--- src/rtl/rv_pipe_pkg.sv ---
// Shared pipeline definitions: datapath widths and the register-file write request.
package rv_pipe_pkg;

  localparam int XLEN   = 32;
  localparam int REG_AW = 5;

  typedef struct packed {
    logic              we;
    logic [REG_AW-1:0] rd;
    logic [XLEN-1:0]   data;
  } rf_wr_req_t;

endpackage

--- src/rtl/wb_buf_fifo.sv ---
// Small FIFO of long-latency results with a per-entry valid bit that can be
// cleared by destination-register match (WAW squash) while the entry waits.
module wb_buf_fifo
  import rv_pipe_pkg::*;
#(
  parameter  int DEPTH = 2,
  localparam int PW    = $clog2(DEPTH),
  localparam int CW    = $clog2(DEPTH) + 1
) (
  input  logic              clk,
  input  logic              rst,
  input  logic              push_i,
  input  logic              push_valid_i,
  input  logic [REG_AW-1:0] push_rd_i,
  input  logic [XLEN-1:0]   push_data_i,
  input  logic              pop_i,
  input  logic              squash_en_i,
  input  logic [REG_AW-1:0] squash_rd_i,
  output logic              full_o,
  output logic              empty_o,
  output logic              head_valid_o,
  output logic [REG_AW-1:0] head_rd_o,
  output logic [XLEN-1:0]   head_data_o,
  output logic [CW-1:0]     count_o
);

  logic [DEPTH-1:0]  valid_q, valid_d;
  logic [REG_AW-1:0] rd_q   [DEPTH];
  logic [XLEN-1:0]   data_q [DEPTH];
  logic [PW-1:0]     wr_ptr_q, rd_ptr_q;
  logic [CW-1:0]     count_q;
  logic              push_ok, pop_ok;

  assign full_o  = (count_q == CW'(DEPTH));
  assign empty_o = (count_q == '0);
  assign push_ok = push_i && !full_o;
  assign pop_ok  = pop_i && !empty_o;

  always_comb begin
    // NOTE: every always_comb output gets a default first so no path leaves it unassigned (no latch).
    valid_d = valid_q;
    for (int i = 0; i < DEPTH; i++) begin
      if (squash_en_i && (rd_q[i] == squash_rd_i)) valid_d[i] = 1'b0;
    end
    if (pop_ok)  valid_d[rd_ptr_q] = 1'b0;
    if (push_ok) valid_d[wr_ptr_q] = push_valid_i;
  end

  // NOTE: state uses non-blocking assignments and async reset; only control state is reset.
  always_ff @(posedge clk or posedge rst) begin
    if (rst) begin
      valid_q  <= '0;
      wr_ptr_q <= '0;
      rd_ptr_q <= '0;
      count_q  <= '0;
    end else begin
      valid_q  <= valid_d;
      if (push_ok) wr_ptr_q <= wr_ptr_q + 1'b1;
      if (pop_ok)  rd_ptr_q <= rd_ptr_q + 1'b1;
      count_q  <= count_q + CW'(push_ok) - CW'(pop_ok);
    end
  end

  // NOTE: payload storage is not reset; the valid bits alone decide whether an entry is meaningful.
  always_ff @(posedge clk) begin
    if (push_ok) begin
      rd_q[wr_ptr_q]   <= push_rd_i;
      data_q[wr_ptr_q] <= push_data_i;
    end
  end

  assign head_valid_o = !empty_o && valid_q[rd_ptr_q];
  assign head_rd_o    = rd_q[rd_ptr_q];
  assign head_data_o  = data_q[rd_ptr_q];
  assign count_o      = count_q;

endmodule

--- src/rtl/wb_port_arbiter.sv ---
// Arbitrates the single register-file write port between the WB stage and
// buffered long-latency results; pipeline wins, a starvation timer requests bubbles.
module wb_port_arbiter
  import rv_pipe_pkg::*;
#(
  parameter  int DEPTH        = 2,
  parameter  int STARVE_LIMIT = 4,
  localparam int CW           = $clog2(DEPTH) + 1
) (
  input  logic              clk,
  input  logic              rst,
  input  logic              RegWriteW,
  input  logic [REG_AW-1:0] RdW,
  input  logic [XLEN-1:0]   write_back_result,
  input  logic              lu_valid,
  input  logic [REG_AW-1:0] lu_rd,
  input  logic [XLEN-1:0]   lu_data,
  output logic              lu_ready,
  output logic              stall_req,
  output logic              rf_we,
  output logic [REG_AW-1:0] rf_rd,
  output logic [XLEN-1:0]   rf_wd,
  output logic [CW-1:0]     buf_count
);

  localparam int              WCW       = (STARVE_LIMIT > 1) ? $clog2(STARVE_LIMIT) : 1;
  localparam logic [WCW-1:0]  WAIT_LAST = WCW'(STARVE_LIMIT - 1);

  logic              pipe_wr, lu_push, lu_store_valid, pop, blocked;
  logic              full, empty, head_valid;
  logic [REG_AW-1:0] head_rd;
  logic [XLEN-1:0]   head_data;
  logic [WCW-1:0]    wait_cnt_q, wait_cnt_d;
  logic              stall_req_q, stall_req_d;
  rf_wr_req_t        rf_req;

  assign pipe_wr  = RegWriteW && (RdW != '0);
  assign lu_ready = !full;
  assign lu_push  = lu_valid && lu_ready;
  // A beat aimed at x0, or overtaken by a same-cycle pipeline write to its rd, is kept only to complete the handshake.
  assign lu_store_valid = (lu_rd != '0) && !(pipe_wr && (lu_rd == RdW));
  assign pop      = !pipe_wr && !empty;
  assign blocked  = head_valid && pipe_wr;

  wb_buf_fifo #(.DEPTH(DEPTH)) u_buf (
    .clk          (clk),
    .rst          (rst),
    .push_i       (lu_push),
    .push_valid_i (lu_store_valid),
    .push_rd_i    (lu_rd),
    .push_data_i  (lu_data),
    .pop_i        (pop),
    .squash_en_i  (pipe_wr),
    .squash_rd_i  (RdW),
    .full_o       (full),
    .empty_o      (empty),
    .head_valid_o (head_valid),
    .head_rd_o    (head_rd),
    .head_data_o  (head_data),
    .count_o      (buf_count)
  );

  always_comb begin
    rf_req = '0;
    if (!rst) begin
      if (pipe_wr)         rf_req = '{we: 1'b1, rd: RdW, data: write_back_result};
      else if (head_valid) rf_req = '{we: 1'b1, rd: head_rd, data: head_data};
    end
  end

  assign rf_we = rf_req.we;
  assign rf_rd = rf_req.rd;
  assign rf_wd = rf_req.data;

  // The timer saturates at its last value; stall_req then holds until the head leaves.
  always_comb begin
    wait_cnt_d  = wait_cnt_q;
    stall_req_d = stall_req_q;
    if (pop || empty) begin
      wait_cnt_d  = '0;
      stall_req_d = 1'b0;
    end else if (blocked) begin
      if (wait_cnt_q == WAIT_LAST) stall_req_d = 1'b1;
      else                         wait_cnt_d  = wait_cnt_q + 1'b1;
    end
  end

  always_ff @(posedge clk or posedge rst) begin
    if (rst) begin
      wait_cnt_q  <= '0;
      stall_req_q <= 1'b0;
    end else begin
      wait_cnt_q  <= wait_cnt_d;
      stall_req_q <= stall_req_d;
    end
  end

  assign stall_req = stall_req_q;

endmodule

--- config.mk ---
export PLATFORM = ihp-sg13g2
export DESIGN_NAME = wb_port_arbiter
export DESIGN_NICKNAME = d
export VERILOG_FILES = /design/src/rtl/rv_pipe_pkg.sv /design/src/rtl/wb_buf_fifo.sv /design/src/rtl/wb_port_arbiter.sv
export SDC_FILE = /design/constraint.sdc
export NUM_CORES = 1
export LEC_CHECK = 0
export BUFFER_PORTS_ARGS = -buffer_cell sg13g2_buf_2
export CELL_PAD_IN_SITES_DETAIL_PLACEMENT = 2
export CELL_PAD_IN_SITES_GLOBAL_PLACEMENT = 2
export CORE_UTILIZATION = 38
export DETAILED_ROUTE_END_ITERATION = 8
export PLACE_DENSITY_LB_ADDON = 0.1
export SETUP_SLACK_MARGIN = 0.2
export SLEW_MARGIN = 40
export SYNTH_ARGS = -nofsm -noshare
export SYNTH_HDL_FRONTEND = slang
export SYNTH_SLANG_ARGS = --single-unit
--- constraint.sdc ---
create_clock -name clk -period 1.1 [get_ports clk]
set_input_delay 0.11 -clock clk [delete_from_list [all_inputs] [get_ports clk]]
set_output_delay 0.11 -clock clk [all_outputs]
set_load 0.01 [all_outputs]
# Yosys cells after proc, flatten, opt, wreduce, memory -nomap -nowiden
# Memory sizes are Yosys's and may differ from the RTL's.
# Index checks and enable logic that the tools add are counted.
[totals]
ff_bits = 9
ram_bits = 74
input_bits = 78
out_inout_bits = 42
elab_cells = 72
mem_count = 2
[mem_list]
columns = ["memory", "words", "word_bits", "read_ports", "rd_ports_with_merged_regs", "write_ports", "line", "source"]
rows = [
  ["u_buf.data_q", 2, 32, 1, 0, 1, "wb_buf_fifo.sv:29", "logic [XLEN-1:0] data_q [DEPTH];"],
  ["u_buf.rd_q", 2, 5, 3, 0, 1, "wb_buf_fifo.sv:28", "logic [REG_AW-1:0] rd_q [DEPTH];"],
]
[op_classes]
add_sub_neg = 5
order_cmp = 4
eq_ne = 6
mux = 22
n_bitwise = 2
reduce_logical = 25
[op_table]
columns = ["operator", "count"]
rows = [
  ["38-bit 2-to-1 mux", 3],
  ["5-bit == test", 3],
  ["1-bit logical AND", 13],
  ["1-bit 2-to-1 mux", 11],
  ["2-bit 2-to-1 mux", 5],
  ["5-bit nonzero test", 2],
  ["2-bit == test, second input constant", 2],
  ["1-bit logical NOT", 4],
  ["1-bit by 2-bit less-than comparator with 1-bit output, second input constant", 2],
  ["2-bit AND reduction", 2],
  ["2-bit nonzero test", 2],
  ["1-bit adder, second input constant", 2],
  ["2-bit by 1-bit adder with 2-bit output", 1],
  ["2-bit by 1-bit adder with 2-bit output, second input constant", 1],
  ["2-bit AND", 1],
  ["2-bit bitwise mux", 1],
  ["1-bit demux with 1-bit select", 2],
  ["1-bit >= comparator, second input constant", 2],
  ["2-bit logical NOT", 1],
  ["2-bit != test, second input constant", 1],
  ["2-bit inverter", 1],
  ["2-bit by 1-bit subtractor with 2-bit output", 1],
  ["1-bit logical OR", 1],
]

# Longest topological paths before layout
# Gate-level depths: netlist of the first run.
[depth]
ltp_word = 9
ltp_mapped = 8
mapped_depth_nobuf = 4

# Modules after synthesis
# A second synthesis of the first run with hierarchy kept.
[unflattened]
cells_unflattened = 413
hier_area_um2 = 8413.3
[by_module_without_submodules]
columns = ["module", "n_inst", "cells_each", "area_each_um2", "seq_area_each_um2"]
rows = [
  ["wb_buf_fifo", 1, 254, 6649.8, 3919.1],
  ["wb_port_arbiter", 1, 159, 1763.6, 147.0],
]

# Worst setup path before layout of the first run
# Ideal clock, no wire load.
[synth_path]
path_type = "flip-flop to output port"
start = "register u_buf.count_q[1], in the netlist u_buf.count_o[1]"
end = "output rf_wd[17]"
t_arrival_ps = 940
t_required_ps = 990
setup_slack_ps = 50
path_stages_with_launch = 9
path_buffers = 4
path_cell_list = "dfrbpq_1 > buf_8 > or2_1 > buf_2 > and2_1 > buf_8 > buf_8 > nand3_1 > a21oi_1"
[synth_via]
elab_chain_cells = 6
[synth_lines]
columns = ["element", "line", "source"]
rows = [
  ["from (decl)", "wb_buf_fifo.sv:31", "logic [CW-1:0] count_q;"],
  ["from (signal assigned)", "wb_buf_fifo.sv:60", "count_q <= count_q + CW'(push_ok) - CW'(pop_ok);"],
  ["2-bit logical NOT", "wb_buf_fifo.sv:35", "assign empty_o = (count_q == '0);"],
  ["1-bit logical NOT", "wb_buf_fifo.sv:72", "assign head_valid_o = !empty_o && valid_q[rd_ptr_q];"],
  ["1-bit logical AND", "wb_buf_fifo.sv:72", ""],
  ["38-bit 2-to-1 mux", "wb_port_arbiter.sv:67", "else if (head_valid) rf_req = '{we: 1'b1, rd: head_rd, data: head_data};"],
  ["38-bit 2-to-1 mux", "wb_port_arbiter.sv:66", "if (pipe_wr) rf_req = '{we: 1'b1, rd: RdW, data: write_back_result};"],
  ["38-bit 2-to-1 mux", "wb_port_arbiter.sv:65", "if (!rst) begin"],
  ["to (decl)", "wb_port_arbiter.sv:22", "output logic [XLEN-1:0] rf_wd,"],
]
# Every way passes these cells.

# Worst setup path after layout of the first run
[layout_path]
start = "register u_buf.rd_ptr_q"
end = "output rf_wd[16]"
[layout_via]
elab_chain_cells = 6
word_cells_on_any_way = 7
classes_between = "mux (5); reduce/logical (1); memory (1)"
[layout_lines]
columns = ["element", "line", "source"]
rows = [
  ["from (decl)", "wb_buf_fifo.sv:30", "logic [PW-1:0] wr_ptr_q, rd_ptr_q;"],
  ["from (signal assigned)", "wb_buf_fifo.sv:59", "if (pop_ok) rd_ptr_q <= rd_ptr_q + 1'b1;"],
  ["1-bit 2-to-1 mux (not written as such) (2 in a row)", "wb_buf_fifo.sv:72", ""],
  ["1-bit logical AND", "wb_buf_fifo.sv:72", ""],
  ["38-bit 2-to-1 mux *", "wb_port_arbiter.sv:67", ""],
  ["38-bit 2-to-1 mux *", "wb_port_arbiter.sv:66", ""],
  ["38-bit 2-to-1 mux *", "wb_port_arbiter.sv:65", ""],
]
# Every way passes the cells marked *; elsewhere a longest branch is shown, timed or not. The select of a mux whose other input is x is not followed.

==> qor.yml, run 1 <==
status: "finished, violations left"
violations: "fanout limit, setup timing"
area.growth.synth_to_final_pct: 41.2
placed_cell_area_mm2: 0.0104
chipWidth_um: 185
vias: 3769
fin_skew_ns: 0.00368
drive_gt1_frac: 0.345
htreeDepth: 4
drtIter0Drc: 113
busiest_layer: "Metal2"
relSlewSlack: 0.900
grt_pass1_vias: 4324
critPathRequiredTime_ns: 0.99
synth.distinct_cells: 32
p_clk_frac: 0.218
rsz0062_at_grt: "true"
setup.worst_path.end_class: "output port"
cts_sinks: 83
drcViolationCount: 0
dpl.cell_count: 634
period_share: 1.26
core-area_mm2: 0.0221
p_int_mw: 11.5
clk_latency_ns: 0.30
hold_viol: 0
initial_core_util: 0.389
reg2reg_to: "u_buf.data_q[0][19]$_DFFE_PP_"
design_area_mm2: 0.0121
taps: 0
clk_pin_slew_ns: 0.03
power_mw: 15.0
p_sw_mw: 3.50
use_metal2: 0.214
crit_start: "u_buf.rd_ptr_q$_DFFE_PP0P_"
rows: 39
place_congestion: 0.536
gr-usage-metal4: 0
layout.cells.non_filler: 690
via_per_inst: 5.46
combinationalPowerShare: 0.336
cp_max_fo: 8
worst_pin_slew_ns: 0.251
p_per_area_mw_per_mm2: 1230
maxCapViolations: 0
syn_area_mm2: 0.00859
seq_area_frac_synth: 0.473
gr-total-overflow: 0
wire_per_inst_um: 30.8
synth_area_per_cell_um2: 20.3
ant_nets: 0
root_buffer: "buf_8"
die_h_um: 185
metal3_usage: 0.131
finalCriticalPeriod_ns: 1.38
vdd_ir_drop_max_mv: 22.2
ys_warn_count: 1
drv_fanout: 1
ys_seq_elements: 83
design.die.area_mm2: 0.0344
cp.arrival_ns: 1.27
layout_setup_ws_ns: -0.281
wl_um: 21200
clk_path_buf_depth: 2
fmax_mhz: 724
dp_hpwl_um: 15700
numPortBuffers: 119
finalSetupViolations: 38
reg2reg_depth: 7
ios: 120
fill_cells: 1298
track_usage: 0.0841
cts_tree: "built"
reg2reg_from: "u_buf.count_o[0]$_DFF_PP0_"
cts_made_buffers: 17
p_leak_nw: 716
drtPass1Iterations: 4
grt_pass1_wl_um: 32300
nets: 757
grt_max_degree: 17
hold_class: "in -> reg"
pwr-share-seq: 0.446
synth_cells: 423
r2r_slack_ns: 0.02
n_antenna_cell: 0
p_sw_frac: 0.234
critPathLaunchType: "flip-flop"
critPathKind: "reg -> out"
antenna_found_initial: 0
endpoint: "rf_wd[16]"
drv_slew: 0
[how the worst min path moves through the flow]
stage                     depth (start not counted)                             to  slack (ns)                       from
after global placement                            2          stall_req$_DFFE_PP0P_        0.28      stall_req$_DFFE_PP0P_
after global routing                              2   u_buf.data_q[1][1]$_DFFE_PP_     0.00005                 lu_data[1]
final                                             2  u_buf.data_q[0][24]$_DFFE_PP_        0.02                lu_data[24]
after floorplan                                   2     u_buf.rd_q[1][3]$_DFFE_PP_        0.23                   lu_rd[3]
after CTS                                         2   u_buf.data_q[0][6]$_DFFE_PP_      0.0003                 lu_data[6]
after detailed placement                          2      wait_cnt_q[1]$_DFFE_PP0P_        0.29  wait_cnt_q[1]$_DFFE_PP0P_
[logic make-up after synthesis]
kind of cell | after synthesis | synth area share
muxes | 113 | 0.239
and+or+nand+nor | 106 | 0.107
DFF | 83 | 0.473
AOI/OAI and AO/OA | 58 | 0.0667
buffers and inverters | 49 | 0.0912
xor gates and xnor gates | 13 | 0.0220
other | 1 | 0.000845
[power by group through the flow]
stage | Combinational, mW | Clock [mW] | Sequential (mW)
after floorplan | 3.51 | 0 | 6.48
after global placement | 4.03 | 0 | 6.65
after detailed placement | 4.12 | 0 | 6.72
after CTS | 4.89 | 3.31 | 6.67
after global routing | 5.44 | 3.44 | 6.81
final | 5.02 | 3.26 | 6.68
[layer usage]
layer / vias up / wire (µm)
Metal5: - / 0
Metal4: 0 / 121
Metal3: 24 / 9070
Metal2: 1740 / 12000
Metal1: 2005 / -
[cell type report]
| type | instances | area (µm²) | share of cell area |
|---|---|---|---|
| sequential | 83 | 4070 | 0.336 |
| multi-input combinational | 290 | 3950 | 0.326 |
| timing repair buffer | 204 | 2710 | 0.223 |
| clock buffer | 17 | 749 | 0.0618 |
| tie | 74 | 537 | 0.0443 |
| clock inverter | 13 | 70.8 | 0.00583 |
| inverter | 9 | 49.0 | 0.00404 |
[registers in the layout, summed over array words and instances, names as in the netlist]
| register | cells |
|---|---|
| u_buf.wr_ptr_q | 1 |
| u_buf.count_o | 2 |
| stall_req | 1 |
| u_buf.data_q | 64 |
| u_buf.rd_q | 10 |
| u_buf.rd_ptr_q | 1 |
| wait_cnt_q | 2 |
| u_buf.valid_q | 2 |
[metrics by stage]
stage | util | TNS, ns | setup WS [ns] | hold WS (ns)
after floorplan | - | 0 | 0.128 | 0.232
after global placement | 0.471 | -0.0911 | -0.0180 | 0.280
after detailed placement | 0.471 | -0.587 | -0.0539 | 0.288
after CTS | 0.542 | -10.63 | -0.303 | 0.000283
after global routing | 0.550 | -13.03 | -0.368 | 0.0000482
final | 0.550 | -9.19 | -0.281 | 0.0179
[cell usage after synthesis]
cell type / count / share of area
buf_1: 7 / 0.0059
nand2b_2: 1 / 0.0017
inv_1: 9 / 0.0057
a221oi_1: 5 / 0.0084
mux2_2: 1 / 0.0023
tiehi: 1 / 0.00084
a21oi_1: 43 / 0.045
o21ai_1: 5 / 0.0053
or3_1: 1 / 0.0015
nor4_1: 4 / 0.0051
a21oi_2: 1 / 0.0017
buf_8: 11 / 0.030
nand2b_1: 1 / 0.0011
a21o_2: 1 / 0.0017
or2_1: 4 / 0.0042
buf_4: 8 / 0.014
a22oi_1: 1 / 0.0013
nand2_1: 45 / 0.038
nand3b_1: 1 / 0.0015
a21o_1: 2 / 0.0030
and3_1: 2 / 0.0030
nor3_2: 2 / 0.0038
xnor2_1: 1 / 0.0017
nor2_2: 2 / 0.0025
and2_1: 2 / 0.0021
dfrbpq_1: 83 / 0.47
nand3_1: 39 / 0.041
buf_2: 9 / 0.0095
xor2_1: 12 / 0.020
buf_16: 5 / 0.026
nor2_1: 2 / 0.0017
mux2_1: 112 / 0.24
[repair_timing]
item / CTS / global route
endpoints found under the setup margin: 109 / 116
setup buffers: 12 / 4
endpoints found under the hold margin: 9 / 4
hold buffers: 6 / 4
resized for setup: 42 / 9
gates cloned: 0 / 0
pin swaps: 2 / 10
[cell usage in the layout, fill, tap and decap left out, types with 3 or more instances in the layout]
cell | synthesis | layout
a21oi_1 | 43 | 5
a21oi_2 | 1 | 39
a221oi_1 | 5 | 5
buf_1 | 7 | 25
buf_16 | 5 | 32
buf_2 | 9 | 131
buf_4 | 8 | 8
buf_8 | 11 | 15
dfrbpq_1 | 83 | 80
dfrbpq_2 | 0 | 3
dlygate4sd3_1 | 0 | 10
inv_1 | 9 | 22
mux2_1 | 112 | 112
nand2_1 | 45 | 43
nand3_1 | 39 | 39
nor4_1 | 4 | 4
o21ai_1 | 5 | 5
or2_1 | 4 | 4
tiehi | 1 | 74
xor2_1 | 12 | 12
[critical path, stage by stage (launching register included)]
cell and delay, ns:
dfrbpq_2 0.19, mux2_2 0.14, and2_2 0.17, buf_2 0.11, buf_8 0.08, nand3_1 0.11, a21oi_2 0.08, buf_2 0.09
(Power assumes the default switching activity.)
==> run 2, diff against run 1 <==
--- a/config.mk
+++ b/config.mk
@@ -8,7 +8,7 @@
 export BUFFER_PORTS_ARGS = -buffer_cell sg13g2_buf_2
 export CELL_PAD_IN_SITES_DETAIL_PLACEMENT = 2
 export CELL_PAD_IN_SITES_GLOBAL_PLACEMENT = 2
-export CORE_UTILIZATION = 38
+export CORE_UTILIZATION = 41
 export DETAILED_ROUTE_END_ITERATION = 8
 export PLACE_DENSITY_LB_ADDON = 0.1
 export SETUP_SLACK_MARGIN = 0.2
==> constraint.sdc (replaced) <==
create_clock -name clk -period 1.78 [get_ports clk]
set_input_delay 0.178 -clock clk [delete_from_list [all_inputs] [get_ports clk]]
set_output_delay 0.178 -clock clk [all_outputs]
set_load 0.01 [all_outputs]
==> run 2 against run 1 <==
Register-to-register slack better by 0.39 ns. Critical path type unchanged. The flow finishes with violations (fanout limit). Non-clock buffer count is 32 lower. Sequential power is 38% lower. Cell area is 11% lower. Setup slack better by 0.57 ns. Cell count is 4.6% lower. Worst hold slack better by 0.067 ns. Global-route usage is 0.057 points lower. Flip-flop and latch count stayed put. Clock skew is 0.0011 ns lower. Largest cell class unchanged. Highest routed layer unchanged. Combinational power is 50% lower. First-iteration DRC count is 19% higher.
==> qor.yml, run 2 (synthesis results as in run 1) <==
rsz0062_at_grt: "true"
critPathLaunchType: "flip-flop"
rows: 37  # -5.1%
finalSetupTns_ns: 0  # +9.19 ns
layout_common_cells: "128 x buf_2, 112 x mux2_1, 80 x dfrbpq_1"
cts_sinks: 83  # unchanged
slowest_delay_ns: 0.21  # +0.02 ns
vdd_ir_drop_max_mv: 12.5  # -44%
largest_reg_flops: 64  # unchanged
finalSetupViolations: 0  # -100%
cts_made_buffers: 17  # unchanged
period_share: 0.835
hold_class: "in -> reg"
nets: 725  # -4.2%
chipWidth_um: 180  # -3.0%
wire_per_inst_um: 30.0  # -2.6%
dp_hpwl_um: 15500  # -0.86%
gr-usage-metal4: 0.000839  # +0.000839
ant_nets: 0  # unchanged
fill_cells: 1237  # -4.7%
cts_tree: "built"
n_antenna_cell: 0  # unchanged
path_cells: "mux2_2 -> and2_2 -> buf_8 -> buf_2 -> nand3_1 -> a21oi_1 -> buf_2"
initial_core_util: 0.425  # +0.0360
core-area_mm2: 0.0202  # -8.5%
min_path_cells: 2  # unchanged
htreeDepth: 4  # unchanged
clk_pin_slew_ns: 0.03  # about the same
clk_path_buf_depth: 2  # unchanged
ios: 120  # unchanged
status: "finished, violations left"
critPathKind: "reg -> out"
fin_skew_ns: 0.00259  # -0.00109 ns
hp-start: "lu_data[11]"
cp.arrival_ns: 1.31  # +0.04 ns
wl_um: 19700  # -7.1%
cp_max_fo: 5  # -3
antenna_found_initial: 0  # unchanged
gr-total-overflow: 0  # unchanged
r2r_slack_ns: 0.41  # +0.39 ns
die_h_um: 180  # -3.0%
min_to: "u_buf.data_q[0][11]$_DFFE_PP_"
worst_pin_slew_ns: 0.288  # +0.0372 ns
root_buffer: "buf_8"
hold_viol: 0  # unchanged
use_metal2: 0.214  # about the same
relSlewSlack: 0.885  # -0.0148
drcViolationCount: 0  # unchanged
critPathRequiredTime_ns: 1.60  # +0.61 ns
p_per_area_mw_per_mm2: 797  # -35%
numPortBuffers: 119  # unchanged
maxCapViolations: 0  # unchanged
grt_pass1_vias: 4274  # -1.2%
design_area_mm2: 0.0108  # -11%
drtPass1Iterations: 4  # unchanged
grt_max_degree: 17  # unchanged
drv_fanout: 1  # unchanged
top_register: "u_buf.data_q"
vias: 3660  # -2.9%
drv_slew: 0  # unchanged
place_congestion: 0.538  # +0.43%
violations: "fanout limit"
drtIter0Drc: 135  # +19%
fmax_mhz: 673
clk_latency_ns: 0.29  # about the same
design.die.area_mm2: 0.0323  # -6.0%
reg2reg_to: "u_buf.data_q[0][1]$_DFFE_PP_"
pre_cts_ws_ns: 0.301  # +0.355 ns
placed_cell_area_mm2: 0.00988  # -5.1%
finalCriticalPeriod_ns: 1.49
worst_path_most_repeated_cell: "buf_2"
via_per_inst: 5.56  # +1.8%
taps: 0  # unchanged
power_mw: 8.61  # -42%
busiest_layer: "Metal2"
layout_setup_ws_ns: 0.294  # +0.575 ns
grt_pass1_wl_um: 30200  # -6.5%
slowest_stage: "dfrbpq_2"
reg2reg_depth: 6  # -1
metal3_usage: 0.128  # -0.00293
reg.largest.list: "u_buf.data_q x64, u_buf.rd_q x10"
reg2reg_from: "u_buf.count_o[0]$_DFF_PP0_"
drive_gt1_frac: 0.255  # -0.0896
final_common_cell: "buf_2"
area.growth.synth_to_final_pct: 25.8
p_leak_nw: 648  # -9.6%
track_usage: 0.0836  # -0.000567
setup.worst_path.end_class: "output port"
-- run 2: critical path, delay by kind of cell, from the launching register on --
family                 cells  cell delay, ns
AOI/OAI and AO/OA          1            0.10
buffers and inverters      3            0.30
DFF                        1            0.21
muxes                      1            0.15
and+or+nand+nor            2            0.25
-- run 2: how the worst max path moves through the flow --
stage | from | to | cells past startpoint
2_1_floorplan | u_buf.count_o[1]$_DFF_PP0_ | rf_wd[17] | 8
3_3_place_gp | u_buf.rd_ptr_q$_DFFE_PP0P_ | rf_wd[18] | 7
3_5_place_dp | u_buf.rd_ptr_q$_DFFE_PP0P_ | rf_wd[19] | 7
4_1_cts | u_buf.rd_ptr_q$_DFFE_PP0P_ | rf_wd[24] | 7
5_1_grt | u_buf.rd_ptr_q$_DFFE_PP0P_ | rf_wd[18] | 7
6_report | u_buf.rd_ptr_q$_DFFE_PP0P_ | rf_wd[19] | 7
-- run 2: layout make-up --
cell class,count,area (µm²),area share
clock buffers,17,749,0.0693
clock inverters,13,70.8,0.00655
multi-input cells,290,3750,0.347
tie cells,74,537,0.0497
repair buffers,172,1580,0.146
flip-flops and latches,83,4070,0.377
inverters,9,49.0,0.00453
-- run 2: power by group --
part / internal [mW] / switching, mW
Combinational: 1.47 / 1.03
Clock: 1.37 / 0.623
Sequential: 3.76 / 0.369
Total: 6.60 / 2.02
-- run 2: layer usage --
metal	vias up	wire, µm
Metal1	1934	-
Metal5	-	0
Metal2	1679	11100
Metal3	47	8340
Metal4	0	276
-- run 2: metrics by stage --
step                hold WS, ns   util  std cells
floorplan                 0.269      -        496
global placement          0.280  0.489        621
detailed placement        0.302  0.489        621
CTS                      0.0619  0.531        654
global route             0.0549  0.535        658
finish                   0.0844  0.535        658
-- run 2: repair_timing --
item | CTS | global route
hold buffers | 0 | 0
hold endpoints to repair | 0 | 0
pin swaps | 2 | 6
setup buffers | 3 | 4
cloned | 0 | 0
setup endpoints to repair | 33 | 16
resized for setup | 8 | 7
